[src/rtl/i_deser.sv]
// rtl/i_deser.sv - parametrised serial-to-parallel input deserializer with bitslip and pattern alignment
//
// Captures D on posedge C (SDR) or on both edges of C (DDR) into a 2*WIDTH-bit
// history register. Every N = WIDTH/BPC enabled cycles a WIDTH-bit window of
// that history is presented on Q with a one-cycle DV strobe. The window offset
// can be moved one bit earlier per BITSLIP rising edge, or automatically until
// the emitted word equals ALIGN_PATTERN.
//
// Ports:
//   C        clock
//   R        asynchronous active-high reset
//   D        serial data in
//   E        enable; low freezes shifting, counting, FSM and Q
//   BITSLIP  manual slip request, rising-edge sensitive
//   ALIGN_EN enables automatic alignment to ALIGN_PATTERN
//   Q        parallel word, MSB is the earliest-received bit
//   DV       one-cycle strobe when Q updates
//   LOCKED   automatic alignment has seen ALIGN_PATTERN
module i_deser #(
    parameter int         WIDTH         = 8,
    parameter             DATA_RATE     = "DDR",
    parameter logic [9:0] ALIGN_PATTERN = 10'h05C
) (
    input  logic             C,
    input  logic             R,
    input  logic             D,
    input  logic             E,
    input  logic             BITSLIP,
    input  logic             ALIGN_EN,
    output logic [WIDTH-1:0] Q,
    output logic             DV,
    output logic             LOCKED
);

    localparam int BPC = (DATA_RATE == "SDR") ? 1 : 2;
    localparam int N   = WIDTH / BPC;
    localparam int SW  = 2 * WIDTH;
    localparam int CW  = $clog2(N);
    localparam int OW  = $clog2(WIDTH);
    localparam logic [CW-1:0] CNT_LAST = CW'(N - 1);
    localparam logic [OW-1:0] OFS_LAST = OW'(WIDTH - 1);

    // FILL0/FILL1 are the two word periods needed to fill the history
    // register before the first word can be emitted.
    typedef enum logic [1:0] {
        S_IDLE,
        S_FILL0,
        S_FILL1,
        S_RUN
    } state_t;

    state_t           state_q, state_d;
    logic [SW-1:0]    sr_q, sr_d;
    logic [CW-1:0]    cnt_q, cnt_d;
    logic [OW-1:0]    ofs_q, ofs_d;
    logic             slip_pend_q, slip_pend_d;
    logic             bs_q, bs_d;
    logic             locked_q, locked_d;
    logic [WIDTH-1:0] q_q, q_d;
    logic             dv_q, dv_d;

    logic [SW-1:0]    sr_shift;
    logic [WIDTH-1:0] word;
    logic             bnd;
    logic             emit;
    logic             match;
    logic             auto_slip;

    // The bits that fall off the top of the history are never part of a
    // window (the largest offset reaches bit 2W-2 of the next value).
    logic unused_sr_top;
    assign unused_sr_top = ^sr_q[SW-1 -: BPC];

    generate
        if (BPC == 2) begin : g_ddr
            logic dneg_q;
            logic dneg_d;

            always_comb begin
                dneg_d = D;
            end

            // Falling-edge half of the DDR pair; it is the older of the two bits.
            always_ff @(negedge C or posedge R) begin
                if (R) begin
                    dneg_q <= 1'b0;
                end else begin
                    dneg_q <= dneg_d;
                end
            end

            assign sr_shift = {sr_q[SW-3:0], dneg_q, D};
        end else begin : g_sdr
            assign sr_shift = {sr_q[SW-2:0], D};
        end
    endgenerate

    always_comb begin
        state_d     = state_q;
        sr_d        = sr_q;
        cnt_d       = cnt_q;
        ofs_d       = ofs_q;
        q_d         = q_q;
        dv_d        = 1'b0;
        bs_d        = BITSLIP;
        emit        = 1'b0;
        auto_slip   = 1'b0;

        // The window is taken from the value being loaded on this edge, with
        // the offset in force before any slip applied on the same edge.
        word  = sr_shift[ofs_q +: WIDTH];
        match = (word == ALIGN_PATTERN[WIDTH-1:0]);
        bnd   = E && (cnt_q == CNT_LAST);

        if (E) begin
            sr_d  = sr_shift;
            cnt_d = bnd ? '0 : cnt_q + 1'b1;
            if (slip_pend_q) begin
                ofs_d = (ofs_q == OFS_LAST) ? '0 : ofs_q + 1'b1;
            end

            case (state_q)
                S_IDLE:  state_d = S_FILL0;
                S_FILL0: if (bnd) state_d = S_FILL1;
                S_FILL1: begin
                    if (bnd) begin
                        state_d = S_RUN;
                        emit    = 1'b1;
                    end
                end
                S_RUN:   emit = bnd;
                default: state_d = S_IDLE;
            endcase
        end

        if (emit) begin
            q_d = word;
        end
        dv_d = emit;

        // Once locked, mismatching data never triggers a new search.
        auto_slip = emit && ALIGN_EN && !locked_q && !match;
        locked_d  = ALIGN_EN && (locked_q || (emit && match));

        // A pending slip survives disabled cycles; manual and automatic
        // requests on the same edge merge into a single slip.
        slip_pend_d = (slip_pend_q && !E) || (BITSLIP && !bs_q) || auto_slip;
    end

    always_ff @(posedge C or posedge R) begin
        if (R) begin
            state_q     <= S_IDLE;
            sr_q        <= '0;
            cnt_q       <= '0;
            ofs_q       <= '0;
            slip_pend_q <= 1'b0;
            bs_q        <= 1'b0;
            locked_q    <= 1'b0;
            q_q         <= '0;
            dv_q        <= 1'b0;
        end else begin
            state_q     <= state_d;
            sr_q        <= sr_d;
            cnt_q       <= cnt_d;
            ofs_q       <= ofs_d;
            slip_pend_q <= slip_pend_d;
            bs_q        <= bs_d;
            locked_q    <= locked_d;
            q_q         <= q_d;
            dv_q        <= dv_d;
        end
    end

    assign Q      = q_q;
    assign DV     = dv_q;
    assign LOCKED = locked_q;

endmodule

[config.mk]
export PLATFORM = asap7
export DESIGN_NAME = i_deser
export DESIGN_NICKNAME = d
export VERILOG_FILES = /design/src/rtl/i_deser.sv
export SDC_FILE = /design/constraint.sdc
export NUM_CORES = 1
export LEC_CHECK = 0
export BUFFER_PORTS_ARGS = -buffer_cell BUFx4_ASAP7_75t_R
export CELL_PAD_IN_SITES_DETAIL_PLACEMENT = 1
export CELL_PAD_IN_SITES_GLOBAL_PLACEMENT = 1
export CORE_UTILIZATION = 44
export CORNER = TC
export CTS_CLUSTER_SIZE = 8
export DETAILED_ROUTE_END_ITERATION = 8
export GPL_ROUTABILITY_DRIVEN = 1
export PLACE_DENSITY = 0.83
export SLEW_MARGIN = 25
export SYNTH_ARGS = -nofsm -noshare
export SYNTH_HDL_FRONTEND = slang
export SYNTH_SLANG_ARGS = --single-unit
export TNS_END_PERCENT = 30
[constraint.sdc]
# times in ps, capacitances in fF
create_clock -name C -period 274 [get_ports C]
set_input_delay 54.8 -clock C [delete_from_list [all_inputs] [get_ports C]]
set_output_delay 54.8 -clock C [all_outputs]
set_load 1 [all_outputs]
==> flow_summary.yaml <==
timing:
  fin_skew_ps: 16.61
  slew-limit-headroom_pct: 70.29
  finalSetupViolations: 6
  slew_viol_final: 0
  hold_viol_final: 0
  worst_pin_slew_ps: 95.06
  grt_setup_unrepaired: "yes"
  fin_hold_ws_ps: 8.842
  worst_slack_ps: -117.4
final_layout:
  syn_to_final_growth_pct: 30.45
  ff_latch_area_um2: 12.51
  diodes: 0
  post-route-util_pct: 58.48
  multi_input_area_um2: 12.99
  fin_area_um2: 36.10
  drive_gt1_share_pct: 44.21
  fillers: 472
  nets: 290
power:
  p_sw_share_pct: 36.35
  power_frac_comb_pct: 57.8
  power.density_nw_per_um2: 19890
  finalPower_mw: 0.7179
  internal_power_mw: 0.4569
  power.net_switching_mw: 0.2610
  irDropWorstVdd_v: 0.004015
  pwr-share-seq_pct: 30.2
  p_leak_nw: 27.58
  pwr-share-clk_pct: 12.0
detailed_routing:
  drt_pre_antenna_iters: 3
  num_vias: 1949
  ant_nets: 0
  drt-initial-drc-count: 55
  via_per_inst: 5.682
  wl_per_cell_um: 1.493
  drc_errors: 0
  drt-total-wl_um: 512
grt:
  grt_pass1_wl_um: 877
  grt_max_degree: 33
  grt_util_all_layers_pct: 6.921
  grt.overflow.total: 0
  grt_pass1_vias: 2008
yosys:
  synth_top_area_share_pct: 45.21
  synth_cell_types: 33
  syn_inst: 194
  synth_seq_cells: 33
  synthAdderAreaFrac_pct: 0
  synth_xor_area_share_pct: 1.739
  synth_comb_area_leader: "compound AO/OA/AOI/OAI gates"
  synth_compound_area_share_pct: 26.55
  yosysTopAreaCell: "DFFASRHQNx1"
  yosys.area_share.simple_pct: 18.60
  syn_avg_cell_area_um2: 0.1426
  seq_area_frac_synth_pct: 45.21
  netlist_area_um2: 27.67
  yosysWarnings: 1
  synth.area.top_cells: "DFFASRHQNx1 45%, AND2x2 7.3%, OA21x2 7.0%, AO21x1 4.7%, NAND2x1 4.7%"
placed_design:
  dp_hpwl_um: 421.4
  routabilityCongestion: 0.5412
  io_buffers: 15
  placed_area_um2: 35.39
critical_path:
  required_ps: 320
  startpoint: "g_ddr.dneg_q"
  startpoint_type: "flop"
  worstPathMaxFanout: 3
  slowest_stage: "DFFASRHQNx1"
  r2r-end: "slip_pend_q"
  max_stage_delay_ps: 61
  r2r_cells: 6
  crit_type: "flop to flop"
  reg2reg_from: "g_ddr.dneg_q"
  end_kind: "flop"
  crit_chain: "AND2x2, AO21x1, AOI22x1, AO22x1, OR5x1, AO222x2"
  r2r_setup_slack_ps: -117
  cp_data_arrival_time_ps: 438
clocking:
  path_clk_slew_ps: 31
  clockBufferDepth: 2
  cts_buffers: 5
  h-tree-depth: 2
  clkSinkCount: 33
  cts_root_buffer: "BUFx2"
  cts_tree: "built"
  cts_setup_buffers: 0
  clk_latency_ps: 64
floorplanning:
  core.rowCount: 29
  die_h_um: 9.930
  initial_core_util_pct: 44.83
  die_area_um2: 98.60
  die_w_um: 9.930
  ios: 16
  core_um2: 61.73
min_path:
  min_to: "bs_q"
  hp-class: "primary input to flop"
  holdPathStages: 1
  hold_start: "BITSLIP"
run:
  maxCapViolations: 0
status:
  violations: "negative setup slack"
  status: "finished with violations"
logic make-up after synthesis:
kind of cell	after synthesis
compound gates	64
simple gates	57
buf+inv	36
flops	33
xor+xnor	3
other cells	1
layout by cell type (no fill, tap or decap), types with 2 or more instances in the layout:
master        n
NAND2x1      15
OR3x1         2
AND3x1        5
DFFASRHQNx1  33
TIEHIx1      33
AO21x1       14
XNOR2x2       3
AOI22x1       6
OA21x2       19
BUFx4        15
NOR2x1        6
AND2x2       23
INVx1        24
INVx2         2
OR2x2         2
BUFx3        44
AO22x1        9
OAI21x1       6
AO21x2        3
BUFx2         6
critical path: cells and delay by family, from the launching register on:
family / cells / cell delay [ps]
flops: 1 / 61
simple gates: 2 / 75
compound gates: 4 / 101
synthesized netlist by cell type, drive strengths merged:
master     instances
AOI21              1
OA21              19
AOI22              6
TIEHI              1
BUF                9
OAI22              1
OR3                2
OAI21              6
NOR2               7
AO21              17
XNOR2              3
AND2              24
INV               27
AO222              1
DFFASRHQN         33
OA211              1
OR2                2
AO221              1
NAND2             15
AND3               5
AOI221             1
OR4                1
AO22               9
AO211              1
OR5                1
power groups by stage:
stage | combinational (mW) | sequential [mW] | clock (mW)
finish | 0.415 | 0.217 | 0.0861
detailed placement | 0.416 | 0.222 | 0.00159
CTS | 0.417 | 0.217 | 0.0875
global route | 0.436 | 0.220 | 0.0922
floorplan | 0.287 | 0.215 | 0.00159
global placement | 0.409 | 0.220 | 0.00159
how the worst max path moves through the flow:
stage	cells past startpoint	endpoint	slack [ps]
2_1_floorplan	6	slip_pend_q	-100
3_3_place_gp	6	slip_pend_q	-102
6_report	6	slip_pend_q	-117
4_1_cts	6	slip_pend_q	-117
5_1_grt	6	slip_pend_q	-121
3_5_place_dp	6	slip_pend_q	-104
registers in the layout, indices dropped and copies added (netlist names):
| register | cells |
|---|---|
| state_q | 2 |
| LOCKED | 1 |
| bs_q | 1 |
| ofs_q | 3 |
| g_ddr.dneg_q | 1 |
| cnt_q | 2 |
| slip_pend_q | 1 |
| DV | 1 |
| sr_q | 13 |
| Q | 8 |
through the flow:
step                      setup slack (ps)  TNS (ps)  cells
after CTS                           -117.4    -350.3    343
after global routing                -121.2    -384.8    343
final                               -117.4    -350.8    343
after global placement              -102.1    -300.9    335
after detailed placement            -104.2    -310.3    335
after floorplan                     -99.66    -304.8    226
cell type report:
class                      instances  area share, %
multi-input combinational        124          35.99
inverter                          26          3.352
clock buffer                       7          1.696
timing repair buffer              60          15.31
clock inverter                     2         0.3231
sequential                        33          34.65
tie                               33          3.998
tap                               58          4.685
layer usage:
metal | vias up | global-route usage, % | wire, um
M1 | 792 | - | -
M2 | 1086 | 14.58 | 196
M3 | 61 | 15.24 | 272
M4 | 10 | 2.151 | 33
M5 | 0 | 1.467 | 9
M6 | 0 | 0 | 0
M7 | - | 0 | 0
repair_timing:
item / 4_1_cts / 5_1_grt
hold buffers: 0 / 0
pin swaps: 1 / 1
resized for setup: 1 / 1
endpoints found under the setup margin: 6 / 7
Note: power is estimated with default switching activity, not from simulation.
